===== src/rtl/text_console.sv =====
// text_console: character-stream front end for the text-mode screen.
// Accepts 9-bit characters over valid/ready and turns them into single-cycle
// screen writes. It keeps a cursor, handles control codes, wraps lines, rolls
// over to the top row (clearing each new line) and clears the whole screen
// after reset and on form feed.
//
// Ports:
//   clk_sys             system clock
//   reset               synchronous, active-high reset
//   in_data[8:0]        bit 8 = attribute, bits 7:0 = code
//   in_valid/in_ready   input handshake; in_ready is high only while idle
//   char_x/char_y       write cell address
//   char_chr            write character
//   char_str            write strobe, one cycle per cell
//   cursor_x/cursor_y   current cursor position
//   busy                high while a line or screen clear is running
module text_console #(
  parameter int unsigned COLS  = 80,
  parameter int unsigned ROWS  = 30,
  parameter logic [8:0]  BLANK = 9'h020
) (
  input  logic       clk_sys,
  input  logic       reset,
  input  logic [8:0] in_data,
  input  logic       in_valid,
  output logic       in_ready,
  output logic [6:0] char_x,
  output logic [5:0] char_y,
  output logic [8:0] char_chr,
  output logic       char_str,
  output logic [6:0] cursor_x,
  output logic [5:0] cursor_y,
  output logic       busy
);

  localparam logic [6:0] LastCol = 7'(COLS - 1);
  localparam logic [5:0] LastRow = 6'(ROWS - 1);

  typedef enum logic [1:0] {StClrAll, StIdle, StClrLine} state_e;

  state_e     r_state, w_state_nxt;
  logic [6:0] r_clr_x, w_clr_x_nxt;
  logic [5:0] r_clr_y, w_clr_y_nxt;
  logic [6:0] r_cur_x, w_cur_x_nxt;
  logic [5:0] r_cur_y, w_cur_y_nxt;
  logic [6:0] r_char_x, w_char_x_nxt;
  logic [5:0] r_char_y, w_char_y_nxt;
  logic [8:0] r_char_chr, w_char_chr_nxt;
  logic       r_char_str, w_char_str_nxt;
  logic       r_in_ready, w_in_ready_nxt;
  logic       r_busy, w_busy_nxt;

  logic       w_accept;
  logic       w_printable;
  logic [5:0] w_row_inc;

  assign w_accept    = in_valid && r_in_ready;
  // The attribute bit forces a code to be drawn even if it is below 0x20.
  assign w_printable = in_data[8] || (in_data[7:0] >= 8'h20);
  // Row roll-over: the bottom row wraps to the top instead of scrolling.
  assign w_row_inc   = (r_cur_y == LastRow) ? 6'd0 : r_cur_y + 6'd1;

  always_comb begin
    w_state_nxt    = r_state;
    w_clr_x_nxt    = r_clr_x;
    w_clr_y_nxt    = r_clr_y;
    w_cur_x_nxt    = r_cur_x;
    w_cur_y_nxt    = r_cur_y;
    w_char_x_nxt   = r_char_x;
    w_char_y_nxt   = r_char_y;
    w_char_chr_nxt = r_char_chr;
    w_char_str_nxt = 1'b0;

    unique case (r_state)
      StClrAll: begin
        w_char_str_nxt = 1'b1;
        w_char_x_nxt   = r_clr_x;
        w_char_y_nxt   = r_clr_y;
        w_char_chr_nxt = BLANK;
        if (r_clr_x == LastCol) begin
          w_clr_x_nxt = 7'd0;
          if (r_clr_y == LastRow) begin
            w_clr_y_nxt = 6'd0;
            w_cur_x_nxt = 7'd0;
            w_cur_y_nxt = 6'd0;
            w_state_nxt = StIdle;
          end else begin
            w_clr_y_nxt = r_clr_y + 6'd1;
          end
        end else begin
          w_clr_x_nxt = r_clr_x + 7'd1;
        end
      end

      StIdle: begin
        if (w_accept) begin
          if (w_printable) begin
            w_char_str_nxt = 1'b1;
            w_char_x_nxt   = r_cur_x;
            w_char_y_nxt   = r_cur_y;
            w_char_chr_nxt = in_data;
            if (r_cur_x == LastCol) begin
              w_cur_x_nxt = 7'd0;
              w_cur_y_nxt = w_row_inc;
              w_clr_x_nxt = 7'd0;
              w_state_nxt = StClrLine;
            end else begin
              w_cur_x_nxt = r_cur_x + 7'd1;
            end
          end else begin
            case (in_data[7:0])
              8'h0A: begin
                w_cur_x_nxt = 7'd0;
                w_cur_y_nxt = w_row_inc;
                w_clr_x_nxt = 7'd0;
                w_state_nxt = StClrLine;
              end
              8'h0D: w_cur_x_nxt = 7'd0;
              8'h08: begin
                if (r_cur_x != 7'd0) begin
                  w_cur_x_nxt    = r_cur_x - 7'd1;
                  w_char_str_nxt = 1'b1;
                  w_char_x_nxt   = r_cur_x - 7'd1;
                  w_char_y_nxt   = r_cur_y;
                  w_char_chr_nxt = BLANK;
                end
              end
              8'h0C: begin
                w_clr_x_nxt = 7'd0;
                w_clr_y_nxt = 6'd0;
                w_state_nxt = StClrAll;
              end
              default: ;
            endcase
          end
        end
      end

      StClrLine: begin
        // The cursor row is the freshly entered row and stays fixed here.
        w_char_str_nxt = 1'b1;
        w_char_x_nxt   = r_clr_x;
        w_char_y_nxt   = r_cur_y;
        w_char_chr_nxt = BLANK;
        if (r_clr_x == LastCol) begin
          w_clr_x_nxt = 7'd0;
          w_state_nxt = StIdle;
        end else begin
          w_clr_x_nxt = r_clr_x + 7'd1;
        end
      end

      default: w_state_nxt = StClrAll;
    endcase

    // Handshake/busy are registered from the next state so they line up with it.
    w_in_ready_nxt = (w_state_nxt == StIdle);
    w_busy_nxt     = (w_state_nxt != StIdle);
  end

  always_ff @(posedge clk_sys) begin
    if (reset) begin
      r_state    <= StClrAll;
      r_clr_x    <= 7'd0;
      r_clr_y    <= 6'd0;
      r_cur_x    <= 7'd0;
      r_cur_y    <= 6'd0;
      r_char_x   <= 7'd0;
      r_char_y   <= 6'd0;
      r_char_chr <= 9'd0;
      r_char_str <= 1'b0;
      r_in_ready <= 1'b0;
      r_busy     <= 1'b0;
    end else begin
      r_state    <= w_state_nxt;
      r_clr_x    <= w_clr_x_nxt;
      r_clr_y    <= w_clr_y_nxt;
      r_cur_x    <= w_cur_x_nxt;
      r_cur_y    <= w_cur_y_nxt;
      r_char_x   <= w_char_x_nxt;
      r_char_y   <= w_char_y_nxt;
      r_char_chr <= w_char_chr_nxt;
      r_char_str <= w_char_str_nxt;
      r_in_ready <= w_in_ready_nxt;
      r_busy     <= w_busy_nxt;
    end
  end

  assign in_ready = r_in_ready;
  assign char_x   = r_char_x;
  assign char_y   = r_char_y;
  assign char_chr = r_char_chr;
  assign char_str = r_char_str;
  assign cursor_x = r_cur_x;
  assign cursor_y = r_cur_y;
  assign busy     = r_busy;

endmodule

===== config.mk =====
export PLATFORM = ihp-sg13g2
export DESIGN_NAME = text_console
export DESIGN_NICKNAME = d
export VERILOG_FILES = /design/src/rtl/text_console.sv
export SDC_FILE = /design/constraint.sdc
export NUM_CORES = 1
export LEC_CHECK = 0
export ABC_CLOCK_PERIOD_IN_PS = 4300
export BUFFER_PORTS_ARGS = -buffer_cell sg13g2_buf_2
export CAP_MARGIN = 20
export CELL_PAD_IN_SITES_DETAIL_PLACEMENT = 0
export CELL_PAD_IN_SITES_GLOBAL_PLACEMENT = 2
export CORE_MARGIN = 35
export CORE_UTILIZATION = 40
export DETAILED_ROUTE_END_ITERATION = 16
export PLACE_DENSITY = 0.83
export SYNTH_ARGS = -nofsm -noshare
export SYNTH_HDL_FRONTEND = slang
export SYNTH_SLANG_ARGS = --single-unit

===== constraint.sdc =====
create_clock -name clk_sys -period 4.3 [get_ports clk_sys]
set_input_delay 0.645 -clock clk_sys [delete_from_list [all_inputs] [get_ports clk_sys]]
set_output_delay 0.645 -clock clk_sys [all_outputs]
set_load 0.01 [all_outputs]

===== ihp-sg13g2_excerpts/config.mk =====
# Excerpt of ihp-sg13g2/config.mk
# The design's config.mk overrides what is set with ?=.
export DONT_USE_CELLS += \
sg13g2_lgcp_1 \
sg13g2_sighold \
sg13g2_slgcp_1 \
sg13g2_dfrbp_2
export MIN_ROUTING_LAYER    ?= Metal2
export MAX_ROUTING_LAYER    ?= Metal5

===== ihp-sg13g2_excerpts/tech.lef =====
# Excerpt of ihp-sg13g2/lef/sg13g2_tech.lef
LAYER Metal1
  TYPE ROUTING ;
  DIRECTION HORIZONTAL ;
  PITCH 0.42 ;
  WIDTH 0.16 ;
END Metal1
LAYER Metal2
  TYPE ROUTING ;
  DIRECTION VERTICAL ;
  PITCH 0.48 ;
  WIDTH 0.20 ;
END Metal2
LAYER Metal3
  TYPE ROUTING ;
  DIRECTION HORIZONTAL ;
  PITCH 0.42 ;
  WIDTH 0.20 ;
END Metal3
LAYER Metal4
  TYPE ROUTING ;
  DIRECTION VERTICAL ;
  PITCH 0.48 ;
  WIDTH 0.20 ;
END Metal4
LAYER Metal5
  TYPE ROUTING ;
  DIRECTION HORIZONTAL ;
  PITCH 0.42 ;
  WIDTH 0.20 ;
END Metal5
# Excerpt of ihp-sg13g2/lef/sg13g2_stdcell.lef
SITE CoreSite
  CLASS CORE ;
  SIZE 0.48 BY 3.78 ;
END CoreSite

===== ihp-sg13g2_excerpts/setRC.tcl =====
# Excerpt of ihp-sg13g2/setRC.tcl
# Resistance in kohm and capacitance in pF, per um of wire. Final timing uses extracted values instead.
set_layer_rc -layer Metal2 -resistance 2.53519E-03 -capacitance 1.69121E-04
set_layer_rc -layer Metal3 -resistance 1.54329E-03 -capacitance 1.82832E-04
set_layer_rc -layer Metal4 -resistance 6.31424E-04 -capacitance 1.66454E-04
set_layer_rc -layer Metal5 -resistance 6.84051E-04 -capacitance 8.57431E-05
set_wire_rc -signal -resistance 2.07259E-03 -capacitance 1.73072E-04
set_wire_rc -clock -resistance 2.48603E-03 -capacitance 1.44812E-04

===== ihp-sg13g2_excerpts/cells.lib =====
/* Excerpt of the cell library that the flow read, with its values unchanged. It holds, for a
   selection of cell families, the type with the most instances after synthesis of run 1. It also
   covers part of the worst setup path after synthesis of run 1. Delay tables are given for some
   arcs of that path. Of an arc's conditions, only those that set its delay on the path are kept.
   Other cells, attributes and tables are omitted. */
/* ihp-sg13g2/lib/sg13g2_stdcell_typ_1p20V_25C.lib */
library (sg13g2_stdcell_typ_1p20V_25C) {
  delay_model : table_lookup;
  capacitive_load_unit (1,pf);
  leakage_power_unit : "1pW";
  time_unit : "1ns";
  voltage_unit : "1V";
  nom_temperature : 25;
  nom_voltage : 1.2;
  operating_conditions (sg13g2_stdcell_typ_1p20V_25C) {
    process : 1;
    temperature : 25;
    voltage : 1.2;
  }
  lu_table_template (TIMING_DELAY_7x7ds1) {
    variable_1 : input_net_transition;
    variable_2 : total_output_net_capacitance;
  }
  cell (sg13g2_a21oi_1) {
    area : 9.072;
    cell_leakage_power : 114.477;
    pin (Y) {
      direction : "output";
      function : "!((A1*A2)+B1)";
    }
    pin (A1) {
      direction : "input";
      capacitance : 0.00301392;
    }
    pin (A2) {
      direction : "input";
      capacitance : 0.00304949;
    }
    pin (B1) {
      direction : "input";
      capacitance : 0.00287829;
    }
  }
  cell (sg13g2_buf_1) {
    area : 7.2576;
    pin (X) {
      direction : "output";
      function : "A";
      timing () {
        related_pin : "A";
        timing_sense : positive_unate;
        timing_type : combinational;
        cell_fall (TIMING_DELAY_7x7ds1) {
          index_1 ("0.0186, 0.0966, 0.174, 0.3294, 0.6408, 1.263, 2.5074");
          index_2 ("0.001, 0.0234, 0.039, 0.0648, 0.108, 0.18, 0.3");
          values ( \
            "0.0526983, 0.107891, 0.142774, 0.200168, 0.296146, 0.455843, 0.722237", \
            "0.0854813, 0.142136, 0.177085, 0.234525, 0.330515, 0.491617, 0.756459", \
            "0.105421, 0.163464, 0.198522, 0.256115, 0.352066, 0.511884, 0.778005", \
            "0.132725, 0.194589, 0.229552, 0.287209, 0.383192, 0.54323, 0.809102", \
            "0.16867, 0.237272, 0.27227, 0.32979, 0.425438, 0.585066, 0.851331", \
            "0.212305, 0.292907, 0.329177, 0.387075, 0.482603, 0.641712, 0.908017", \
            "0.262584, 0.362418, 0.402889, 0.463657, 0.559591, 0.719389, 0.985341" \
          );
        }
      }
    }
    pin (A) {
      direction : "input";
      capacitance : 0.00226339;
    }
  }
  cell (sg13g2_dfrbpq_1) {
    area : 48.9888;
    cell_leakage_power : 510.516;
    pin (Q) {
      direction : "output";
      function : "IQ";
    }
    pin (CLK) {
      direction : "input";
      capacitance : 0.00276968;
    }
    pin (D) {
      direction : "input";
      capacitance : 0.00141962;
    }
    pin (RESET_B) {
      direction : "input";
      capacitance : 0.00508666;
    }
    ff (IQ,IQN) {
      clear : "RESET_B'";
      clocked_on : "CLK";
      next_state : "D";
    }
  }
  cell (sg13g2_mux2_1) {
    area : 18.144;
    pin (X) {
      direction : "output";
      function : "(!S*A0)+(S*A1)";
      timing () {
        related_pin : "S";
        timing_sense : negative_unate;
        timing_type : combinational;
        when : "(A0 * !A1)";
        cell_fall (TIMING_DELAY_7x7ds1) {
          index_1 ("0.0186, 0.0966, 0.174, 0.3294, 0.6408, 1.263, 2.5074");
          index_2 ("0.001, 0.0234, 0.039, 0.0648, 0.108, 0.18, 0.3");
          values ( \
            "0.138607, 0.204684, 0.240811, 0.299048, 0.395457, 0.555442, 0.821987", \
            "0.171992, 0.237997, 0.274246, 0.332492, 0.428918, 0.58914, 0.855724", \
            "0.193266, 0.259153, 0.295551, 0.353757, 0.450214, 0.610351, 0.876965", \
            "0.223782, 0.289763, 0.326061, 0.384371, 0.480781, 0.640974, 0.90745", \
            "0.268417, 0.334422, 0.370815, 0.429111, 0.525507, 0.685743, 0.952196", \
            "0.330238, 0.396961, 0.433315, 0.491585, 0.588106, 0.748273, 1.01484", \
            "0.412935, 0.481315, 0.517845, 0.576458, 0.672935, 0.833431, 1.0999" \
          );
        }
      }
    }
    pin (A0) {
      direction : "input";
      capacitance : 0.00278055;
    }
    pin (A1) {
      direction : "input";
      capacitance : 0.00288461;
    }
    pin (S) {
      direction : "input";
      capacitance : 0.00505031;
    }
  }
  cell (sg13g2_nand2_1) {
    area : 7.2576;
    cell_leakage_power : 81.2456;
    pin (Y) {
      direction : "output";
      function : "!(A*B)";
    }
    pin (A) {
      direction : "input";
      capacitance : 0.00288593;
    }
    pin (B) {
      direction : "input";
      capacitance : 0.00297812;
    }
  }
  cell (sg13g2_o21ai_1) {
    area : 9.072;
    cell_leakage_power : 126.64;
    pin (Y) {
      direction : "output";
      function : "!((A1+A2)*B1)";
    }
    pin (A1) {
      direction : "input";
      capacitance : 0.00337155;
    }
    pin (A2) {
      direction : "input";
      capacitance : 0.0033406;
    }
    pin (B1) {
      direction : "input";
      capacitance : 0.00320963;
    }
  }
  cell (sg13g2_or3_1) {
    area : 12.7008;
    pin (X) {
      direction : "output";
      function : "(A+B+C)";
      timing () {
        related_pin : "A";
        timing_sense : positive_unate;
        timing_type : combinational;
        cell_fall (TIMING_DELAY_7x7ds1) {
          index_1 ("0.0186, 0.0966, 0.174, 0.3294, 0.6408, 1.263, 2.5074");
          index_2 ("0.001, 0.0234, 0.039, 0.0648, 0.108, 0.18, 0.3");
          values ( \
            "0.132965, 0.207909, 0.245782, 0.305111, 0.401713, 0.561634, 0.828192", \
            "0.159973, 0.235072, 0.273302, 0.332383, 0.429097, 0.589222, 0.855583", \
            "0.178827, 0.255109, 0.293378, 0.352727, 0.449475, 0.60967, 0.876495", \
            "0.206622, 0.286128, 0.324857, 0.384753, 0.481679, 0.642128, 0.908467", \
            "0.24427, 0.330144, 0.37013, 0.430836, 0.528326, 0.689079, 0.955634", \
            "0.289258, 0.387902, 0.430569, 0.492616, 0.591322, 0.751431, 1.01868", \
            "0.342983, 0.462711, 0.511699, 0.57969, 0.682165, 0.843963, 1.11106" \
          );
        }
      }
    }
    pin (A) {
      direction : "input";
      capacitance : 0.00259423;
    }
    pin (B) {
      direction : "input";
      capacitance : 0.00252763;
    }
    pin (C) {
      direction : "input";
      capacitance : 0.00240308;
    }
  }
}

**Use of the excerpt's cells after synthesis of run 1**

Instances and area:

| library cell | number | total area (sq um) |
|---|---|---|
| dfrbpq_1 | 52 | 2547.4 |
| o21ai_1 | 52 | 471.7 |
| a21oi_1 | 40 | 362.9 |
| nand2_1 | 38 | 275.8 |
| buf_1 | 14 | 101.6 |
| mux2_1 | 4 | 72.6 |
| or3_1 | 2 | 25.4 |
| types not in the excerpt (30) | 209 | 2097.1 |
| all cells | 411 | 5954.6 |

**Slew, load and delay along the worst setup path after synthesis of run 1**

No wires, ideal clock.

- Kind: input to register
- Input arrival: 0.6450 ns

Arc by arc:

| library cell | timing arc | transitions | slew at the input (ns) | load (pF) | cell delay (ns) | output arrival (ns) |
|---|---|---|---|---|---|---|
| or3_1 | A to X | fall to fall | 0.0000 | 0.0083 | 0.1509 | 0.7959 |
| or2_1 | B to X | fall to fall | 0.0500 | 0.0055 | 0.1120 | 0.9079 |
| buf_1 | A to X | fall to fall | 0.0357 | 0.0314 | 0.1333 | 1.0412 |
| a21o_1 | B1 to X | fall to fall | 0.1037 | 0.0060 | 0.1391 | 1.1803 |
| a221oi_1 | A2 to Y | fall to rise | 0.0372 | 0.0027 | 0.1407 | 1.3210 |
| buf_2 | A to X | rise to rise | 0.1054 | 0.0272 | 0.1371 | 1.4581 |
| mux2_1 | S to X | rise to fall | 0.0680 | 0.0030 | 0.1658 | 1.6239 |
| a21oi_1 | A1 to Y | fall to rise | 0.0365 | 0.0014 | 0.0552 | 1.6791 |

- Arrival: 1.6791 ns
- Required time: 4.1736 ns
- Setup slack: 2.4945 ns

==> results of run 1 <==
[path summary, 6_finish.rpt]
path                   start           to  depth (start not counted)  slack (ns)
setup / recovery  r_clr_x[0]  cursor_x[1]                          7        2.34
setup reg to reg  r_clr_x[0]  cursor_x[1]                          7        2.34
hold reg to reg    char_x[2]    char_x[2]                          2        0.28
hold / removal     char_x[2]    char_x[2]                          2        0.28
[through the flow]
| stage | total power [W] | instances | setup slack, ns | hold WS, ns | area (µm²) |
|---|---|---|---|---|---|
| global route | 0.000914 | 530 | 2.18 | 0.301 | 6870 |
| global placement | 0.000703 | 517 | 2.25 | 0.277 | 6720 |
| CTS | 0.000896 | 530 | 2.37 | 0.290 | 6870 |
| detailed placement | 0.000703 | 517 | 2.20 | 0.275 | 6720 |
| finish | 0.000887 | 530 | 2.34 | 0.285 | 6870 |
| floorplan | 0.000689 | 462 | 2.49 | 0.287 | 6330 |
[routing by layer]
layer	vias to the layer above	share of wire (%)
Metal2	1410	49
Metal4	0	1.6
Metal3	43	49
Metal1	1653	-
Metal5	-	0
[worst max-delay path, stage by stage, from the launching register on]
cell,delay [ns]
dfrbpq_1,0.25
nand4_1,0.42
nor4_2,0.27
nand2_1,0.19
a221oi_1,0.20
buf_1,0.24
mux2_1,0.21
a21oi_1,0.07
[report_power, final]
part / internal (W) / switching [W]
clock network: 0.0000802 / 0.000113
logic: 0.0000125 / 0.0000235
registers: 0.000655 / 0.00000238
total: 0.000748 / 0.000139
[final cells by class]
cell class                      count  area (µm²)  area share [%]
Clock inverter                      4        21.8           0.317
Tie cell                           52         377            5.49
Sequential cell                    52        2550            37.1
Inverter                           25         136            1.98
Clock buffer                        9         131            1.90
Multi-Input combinational cell    309        2990            43.6
Timing Repair Buffer               79         662            9.64
[logic make-up after synthesis]
| group | Yosys count | share of synthesized area, % |
|---|---|---|
| other | 1 | 0.122 |
| DFF | 52 | 42.8 |
| buffers and inverters | 49 | 6.83 |
| xor gates and xnor gates | 9 | 2.19 |
| AOI/OAI and AO/OA | 114 | 18.6 |
| muxes | 4 | 1.22 |
| and+or+nand+nor | 182 | 28.2 |
[cells in the final DEF, fill, tap and decap left out, types with 18 or more instances in the layout]
cell and instances:
a21oi_1 40, buf_2 49, o21ai_1 52, tiehi 52
nor3_1 18, nor2_1 34, dfrbpq_1 52, nand2_1 38
inv_1 29, buf_1 30
[flip-flops by register name, summed over array words and instances, names as in the netlist]
name and flops:
busy 1, r_clr_y 6, char_x 7, r_clr_x 7
cursor_x 7, char_y 6, r_state 2, char_chr 9
cursor_y 6, char_str 1
==> impl_metrics.py, run 1 <==
metrics = {
    "sta": {
        "setup_viol": 0,
        "drv_slew": 0,
        "hold_viol": 0,
        "skew_ns": 0.0104,
        "fin_tns_setup_ns": 0,
        "rsz0062_at_grt": "no",
        "min_period_ns": 1.96,
        "relSlewSlack_pct": 82.5,
        "fin_crit_sh_pct": 45.7,
        "drv_fanout": 0,
        "max_freq_mhz": 509,
        "worst_pin_slew_ns": 0.439,
    },
    "flow_run": {
        "max_cap_violations": 0,
    },
    "global_route": {
        "top_usage_layer": "Metal2",
        "grt_use_total_pct": 5.09,
        "grt_overflow": 0,
        "first_global_vias": 3166,
        "grt_antenna_before_repair": 0,
        "metal4_usage_pct": 0,
        "grt_pass1_wl_um": 21300,
        "grt_max_degree": 9,
        "metal2_usage_pct": 11.4,
        "metal3_usage_pct": 9.16,
    },
    "clock_network": {
        "cts_buffers": 9,
        "cts_resized": 0,
        "cts_buffer_depth": 2,
        "hold_buffers": 0,
        "clk_latency_ns": 0.24,
        "clock-root-buffer": "buf_4",
        "cts_setup_buffers": 0,
        "clkTransAtPathRegs_ns": 0.06,
        "cts_sinks": 52,
        "htreeDepth": 3,
        "cts_tree": "done",
    },
    "floorplanning": {
        "tap-cell-count": 0,
        "die_y_um": 192,
        "core_um2": 14300,
        "initial_core_util_pct": 41.7,
        "die_x_um": 192,
        "dieArea_um2": 36900,
        "ioPinCount": 50,
        "row_count": 31,
    },
    "yosys": {
        "synth_cell_types": 37,
        "ys_ff_latch": 52,
        "synth.avg_cell_area_um2": 14.5,
        "synth_flop_cell": "dfrbpq_1",
        "yosys.area.top_type": "dfrbpq_1",
        "synth_top_cell_area_share_pct": 42.8,
        "yosys_warnings": 1,
        "synth.area.top_cells": "dfrbpq_1, o21ai_1, a21oi_1, nand2_1, nor2_1",
        "seq_area_frac_synth_pct": 42.8,
        "synth_common_cells": "dfrbpq_1, o21ai_1, a21oi_1, nand2_1, nor2_1",
        "syn_inst": 411,
        "synth_area_um2": 5950,
    },
    "detailed_routing": {
        "totalWireLength_um": 14000,
        "ant_nets": 0,
        "firstDrtPassIters": 4,
        "drc_errors": 0,
        "wl_metal4_um": 217,
        "avgRoutedWirePerCell_um": 26.4,
        "first_iter_violations": 138,
        "wl_metal2_um": 6900,
        "metal3_length_um": 6880,
        "route.vias.total": 3106,
        "via_per_inst": 5.86,
    },
    "setup_path": {
        "crit_fanout": 8,
        "endpoint_kind": "flop",
        "cp-start-kind": "flop",
        "crit_type": "flop to flop",
        "required_ns": 4.41,
        "arrival_ns": 2.08,
    },
    "placement": {
        "hpwl_um": 11200,
        "globalplace.congestion": 0.496,
        "io_buffer_count": 49,
    },
    "power_and_ir_drop": {
        "p_leak_nw": 478,
        "pwr_density_cell_nw_per_um2": 129,
        "ir_drop_uv": 2300,
    },
    "finish": {
        "diodes": 0,
        "nets": 540,
        "drive_above_1_share_pct": 12.5,
        "fin_util_pct": 48.1,
        "fillCellCount": 906,
        "synthToLayoutAreaGrowth_pct": 15.4,
    },
    "hold_path": {
        "hold_path.class": "flop to flop",
    },
    "status": {
        "status": "finished, final reports clean",
    },
}
Note: power is estimated with default switching activity, not from simulation.
==> inputs of run 2 (changes only) <==
==> config.mk (replaced) <==
export PLATFORM = ihp-sg13g2
export DESIGN_NAME = text_console
export DESIGN_NICKNAME = d
export VERILOG_FILES = /design/src/rtl/text_console.sv
export SDC_FILE = /design/constraint.sdc
export NUM_CORES = 1
export LEC_CHECK = 0
export ABC_CLOCK_PERIOD_IN_PS = 1700
export BUFFER_PORTS_ARGS = -buffer_cell sg13g2_buf_2
export CAP_MARGIN = 20
export CELL_PAD_IN_SITES_DETAIL_PLACEMENT = 0
export CELL_PAD_IN_SITES_GLOBAL_PLACEMENT = 2
export CORE_MARGIN = 35
export CORE_UTILIZATION = 34
export DETAILED_ROUTE_END_ITERATION = 16
export PLACE_DENSITY = 0.75
export SYNTH_ARGS = -nofsm -noshare
export SYNTH_HDL_FRONTEND = slang
export SYNTH_SLANG_ARGS = --single-unit
==> constraint.sdc (replaced) <==
create_clock -name clk_sys -period 1.7 [get_ports clk_sys]
set_input_delay 0.255 -clock clk_sys [delete_from_list [all_inputs] [get_ports clk_sys]]
set_output_delay 0.255 -clock clk_sys [all_outputs]
set_load 0.01 [all_outputs]
==> run 2 against run 1 <==
  * Worst hold slack worse by 0.080 ns
  * Global-route usage is 0.46 points lower
  * Combinational power grew to 2.6 times the previous value
  * Sequential share of layout area is 0.59 points lower
  * Die area is 11% higher
  * Via count is 1.3% higher
  * Clock skew hardly changed
  * Clock power grew to 2.6 times the previous value
  * Sequential cell count stayed put
  * Utilization is 6.9 points lower
  * Largest cell class unchanged
==> impl_metrics.py, run 2 (synthesis gave the netlist of run 1 again) <==
metrics = {
    "clock_network": {
        "cts_sinks": 52,
        "cts_buffers": 9,
        "clkTransAtPathRegs_ns": 0.06,
        "htreeDepth": 3,
        "cts_resized": 0,
        "cts_buffer_depth": 2,
        "clk_latency_ns": 0.24,
        "clock-root-buffer": "buf_4",
        "cts_setup_buffers": 0,
        "hold_buffers": 0,
        "cts_tree": "done",
    },
    "floorplanning": {
        "die_y_um": 202,
        "die_x_um": 202,
        "row_count": 34,
        "ioPinCount": 50,
        "tap-cell-count": 0,
        "initial_core_util_pct": 35.1,
        "core_um2": 17000,
        "dieArea_um2": 40900,
    },
    "finish": {
        "diodes": 0,
        "synthToLayoutAreaGrowth_pct": 17.2,
        "final_cell_mix": "o21ai_1, dfrbpq_1, tiehi",
        "largest_reg_flops": 9,
        "nets": 555,
        "multi_input_area_um2": 2990,
        "drive_above_1_share_pct": 12.3,
        "fillCellCount": 1122,
        "ff_latch_area_um2": 2550,
    },
    "setup_path": {
        "crit_fanout": 7,
        "cpMostUsedCell": "nand4_1",
        "endpoint_kind": "flop",
        "arrival_ns": 1.63,
        "cp-start-kind": "flop",
        "cpPeakStageDelay_ns": 0.22,
        "crit_chain": "nand4_1 > nor4_2 > nand2_1 > a221oi_1 > buf_1 > nand4_1 > o21ai_1",
        "cpMaxStageDelayCell": "dfrbpq_1",
        "crit_family": "simple AND/OR/NAND/NOR gates",
        "crit_type": "flop to flop",
        "required_ns": 1.82,
        "critPathBufInv": 1,
    },
    "detailed_routing": {
        "ant_nets": 0,
        "metal3_length_um": 6530,
        "drc_errors": 0,
        "avgRoutedWirePerCell_um": 26.2,
        "firstDrtPassIters": 4,
        "wl_metal2_um": 7550,
        "route.vias.total": 3145,
        "via_per_inst": 5.77,
        "first_iter_violations": 166,
        "totalWireLength_um": 14300,
        "wl_metal4_um": 224,
    },
    "power_and_ir_drop": {
        "p_leak_nw": 639,
        "ir_drop_uv": 2520,
        "pwr_density_cell_nw_per_um2": 322,
    },
    "placement": {
        "io_buffer_count": 49,
        "globalplace.congestion": 0.502,
        "hpwl_um": 11600,
    },
    "global_route": {
        "grt_max_degree": 9,
        "first_global_vias": 3335,
        "grt_pass1_wl_um": 22200,
        "grt_antenna_before_repair": 0,
        "grt_use_total_pct": 4.63,
        "grt_overflow": 0,
    },
    "sta": {
        "skew_ns": 0.0104,
        "max_freq_mhz": 663,
        "worst_pin_slew_ns": 0.288,
        "hold_viol": 0,
        "whs_ns": 0.205,
        "fin_crit_sh_pct": 88.7,
        "relSlewSlack_pct": 88.5,
        "drv_fanout": 0,
        "drv_slew": 0,
        "min_period_ns": 1.51,
        "rsz0062_at_grt": "no",
        "setup_viol": 0,
        "fin_tns_setup_ns": 0,
    },
    "status": {
        "status": "finished, final reports clean",
    },
    "flow_run": {
        "max_cap_violations": 0,
    },
    "hold_path": {
        "hold_path.class": "primary input to flop",
    },
}
[run 2: changes by cell type in the layout (fill, tap and decap cells not counted), sizes merged]
cell,change
buf,+15
[run 2: area by class of cell]
type	count	area share, %
repair buffers	94	11.1
tie cells	52	5.41
inverters	25	1.95
clock buffers	9	1.87
clock inverters	4	0.312
multi-input cells	309	42.9
flip-flops and latches	52	36.5
[run 2: final timing paths]
check	from	end	slack (ns)	depth (start not counted)
worst min register to register	char_x[0]	char_x[0]	0.29	2
worst min-delay path	in_data[4]	char_chr[4]	0.20	3
worst max-delay path	r_clr_x[2]	cursor_x[5]	0.19	7
worst max register to register	r_clr_x[2]	cursor_x[5]	0.19	7
[run 2: per-stage QoR]
| step | total power (W) | util, % | area [µm²] | setup slack [ns] | instances |
|---|---|---|---|---|---|
| finish | 0.00225 | 41.1 | 6980 | 0.192 | 545 |
| global route | 0.00233 | 41.1 | 6980 | 0.0204 | 545 |
| CTS | 0.00228 | 41.1 | 6980 | 0.189 | 545 |
| detailed placement | 0.00178 | 40.2 | 6830 | 0.163 | 532 |
| global placement | 0.00178 | 40.2 | 6830 | 0.190 | 532 |
| floorplan | 0.00174 | - | 6330 | 0.284 | 462 |
[run 2: metal layers]
layer   global-route usage (%)  share of wire [%]
Metal2                    11.0                 53
Metal3                    7.74                 46
Metal4                  0.0837                1.6
Metal5                       0                  0
[run 2: worst min-delay path, cell delays in order]
cell,delay [ns]
buf_2,0.06
a22oi_1,0.06
inv_1,0.04
[run 2: report_power, final]
part           internal, W  switching, W
sequential         0.00166    0.00000444
clock             0.000203      0.000292
combinational    0.0000329     0.0000606
total              0.00189      0.000357
==> inputs of run 3 (changes only) <==
--- a/config.mk
+++ b/config.mk
@@ -13,6 +13,7 @@
 export CORE_MARGIN = 35
 export CORE_UTILIZATION = 34
 export DETAILED_ROUTE_END_ITERATION = 16
+export HOLD_SLACK_MARGIN = 0.1
 export PLACE_DENSITY = 0.75
 export SYNTH_ARGS = -nofsm -noshare
 export SYNTH_HDL_FRONTEND = slang
==> constraint.sdc (replaced) <==
create_clock -name clk_sys -period 1.7 [get_ports clk_sys]
set_input_delay 0.085 -clock clk_sys [delete_from_list [all_inputs] [get_ports clk_sys]]
set_output_delay 0.085 -clock clk_sys [all_outputs]
set_load 0.01 [all_outputs]
==> run 3 against run 2 <==
  * Power up 0.66%
  * Clock power about the same
  * Combinational power grew 12%
  * Sequential share of layout area down 0.68 points
  * Non-clock buffer count grew 6
  * Die area did not move
  * Clock skew decreased by 0.0010 ns
  * Utilization rose by 0.78 points
  * First-iteration DRC count shrank 18%
  * Critical endpoint is now cursor_x[1]
  * Largest cell class unchanged
  * Largest power group unchanged
==> impl_metrics.py, run 3 (synthesis gave the netlist of run 1 again) <==
metrics = {
    "clock_network": {
        "htreeDepth": 3,
        "clk_latency_ns": 0.24,
        "clkTransAtPathRegs_ns": 0.06,
        "cts_buffer_depth": 2,
        "cts_sinks": 52,
        "cts_tree": "done",
        "cts_resized": 0,
        "clock-root-buffer": "buf_4",
        "cts_buffers": 9,
    },
    "setup_path": {
        "endpoint_kind": "flop",
        "r2r-end": "cursor_x[1]",
        "cp-start-kind": "flop",
        "rr_startpoint": "r_clr_x[0]",
        "required_ns": 1.81,
        "crit_fanout": 8,
        "arrival_ns": 1.67,
        "crit_type": "flop to flop",
        "reg2regPathDepth": 7,
        "reg2reg_slack_ns": 0.14,
    },
    "detailed_routing": {
        "wl_metal4_um": 183,
        "avgRoutedWirePerCell_um": 26.3,
        "wl_metal2_um": 7690,
        "route.vias.total": 3185,
        "totalWireLength_um": 14500,
        "firstDrtPassIters": 5,
        "first_iter_violations": 136,
        "via_per_inst": 5.78,
        "drc_errors": 0,
        "metal3_length_um": 6610,
        "ant_nets": 0,
    },
    "floorplanning": {
        "tap-cell-count": 0,
        "core_um2": 17000,
        "initial_core_util_pct": 35.1,
        "row_count": 34,
        "die_x_um": 202,
        "dieArea_um2": 40900,
        "ioPinCount": 50,
        "die_y_um": 202,
    },
    "sta": {
        "worst_pin_slew_ns": 0.370,
        "rsz0062_at_grt": "no",
        "max_freq_mhz": 640,
        "skew_ns": 0.00939,
        "fin_crit_sh_pct": 91.9,
        "whs_ns": 0.144,
        "hold_viol": 0,
        "setup_viol": 0,
        "drv_slew": 0,
        "relSlewSlack_pct": 85.2,
        "min_period_ns": 1.56,
        "drv_fanout": 0,
        "fin_tns_setup_ns": 0,
    },
    "global_route": {
        "grt_use_total_pct": 4.71,
        "grt_pass1_wl_um": 22300,
        "grt_antenna_before_repair": 0,
        "grt_max_degree": 9,
        "grt_overflow": 0,
        "first_global_vias": 3304,
    },
    "power_and_ir_drop": {
        "ir_drop_uv": 19600,
        "power_frac_comb_pct": 4.6,
        "switching_share_pct": 15.9,
        "pwr_density_cell_nw_per_um2": 319,
        "p_leak_nw": 629,
        "pwr-share-clk_pct": 22.0,
        "seq_power_share_pct": 73.4,
        "internal-power_w": 0.00190,
        "p_switching_w": 0.000361,
    },
    "finish": {
        "largest_reg_flops": 9,
        "final_cell_mix": "o21ai_1, dfrbpq_1, tiehi",
        "synthToLayoutAreaGrowth_pct": 19.4,
        "diodes": 0,
        "nets": 561,
        "stdcell_count": 551,
        "drive_above_1_share_pct": 12.3,
    },
    "placement": {
        "globalplace.congestion": 0.494,
        "hpwl_um": 11600,
        "post-place-cells": 530,
        "io_buffer_count": 49,
    },
    "hold_path": {
        "hold_depth": 3,
        "hold_path.class": "primary input to flop",
        "min_to": "char_chr[5]",
        "hp-start": "in_data[5]",
    },
    "flow_run": {
        "max_cap_violations": 0,
    },
    "status": {
        "status": "finished, final reports clean",
    },
}
==> run 3: cell types whose count changed in the layout (fill, tap and decap cells not counted), sizes merged <==
cell,delta
buf,-2
dlygate4sd3,+8
==> run 3: per-stage QoR <==
stage               setup WS (ns)  utilization [%]  cell area (µm²)  total power, W
floorplan                   0.287                -             6330         0.00174
global placement            0.169             40.3             6830         0.00178
detailed placement          0.182             40.3             6830         0.00178
CTS                         0.153             41.9             7110         0.00230
global route              0.00144             41.9             7110         0.00235
finish                      0.137             41.9             7110         0.00227
==> run 3: worst max path at each step <==
stage / start / end / slack, ns / cells past startpoint
after floorplan: cursor_x[2] / cursor_y[2] / 0.29 / 7
after detailed placement: cursor_x[0] / char_chr[4] / 0.18 / 8
after CTS: r_clr_x[0] / cursor_x[1] / 0.15 / 7
after global routing: r_clr_x[0] / cursor_x[1] / 0.001 / 7
after global placement: cursor_x[0] / char_chr[4] / 0.17 / 8
final: r_clr_x[0] / cursor_x[1] / 0.14 / 7
==> run 3: final cells by class <==
type                    instances  area (µm²)
flip-flops and latches         52        2550
clock inverters                 4        21.8
multi-input cells             309        2990
repair buffers                100         905
inverters                      25         136
tie cells                      52         377
clock buffers                   9         131
fillers                      1128        9850
==> run 3: repair_timing <==
item | 4_1_cts | 5_1_grt
setup buffers | 0 | 0
hold buffers | 8 | 0
endpoints found under the hold margin | 8 | 0
==> run 3: power groups by stage <==
stage / clock, W / sequential, W / combinational [W]
finish: 0.000498 / 0.00166 / 0.000105
global route: 0.000577 / 0.00166 / 0.000118
CTS: 0.000534 / 0.00166 / 0.000105
detailed placement: 0 / 0.00169 / 0.0000935
global placement: 0 / 0.00169 / 0.0000930
floorplan: 0 / 0.00169 / 0.0000551
==> run 3: critical path, stage by stage, from the launching register on <==
cell      delay [ns]
dfrbpq_1        0.25
nand4_1         0.19
nor4_2          0.22
nand2_1         0.15
a221oi_1        0.16
buf_1           0.19
mux2_1          0.20
a21oi_1         0.08
==> run 3: metal layers <==
layer | GRT usage (%) | part of all wire, %
Metal2 | 11.3 | 53
Metal3 | 7.89 | 46
Metal5 | 0 | 0.028
Metal4 | 0 | 1.3
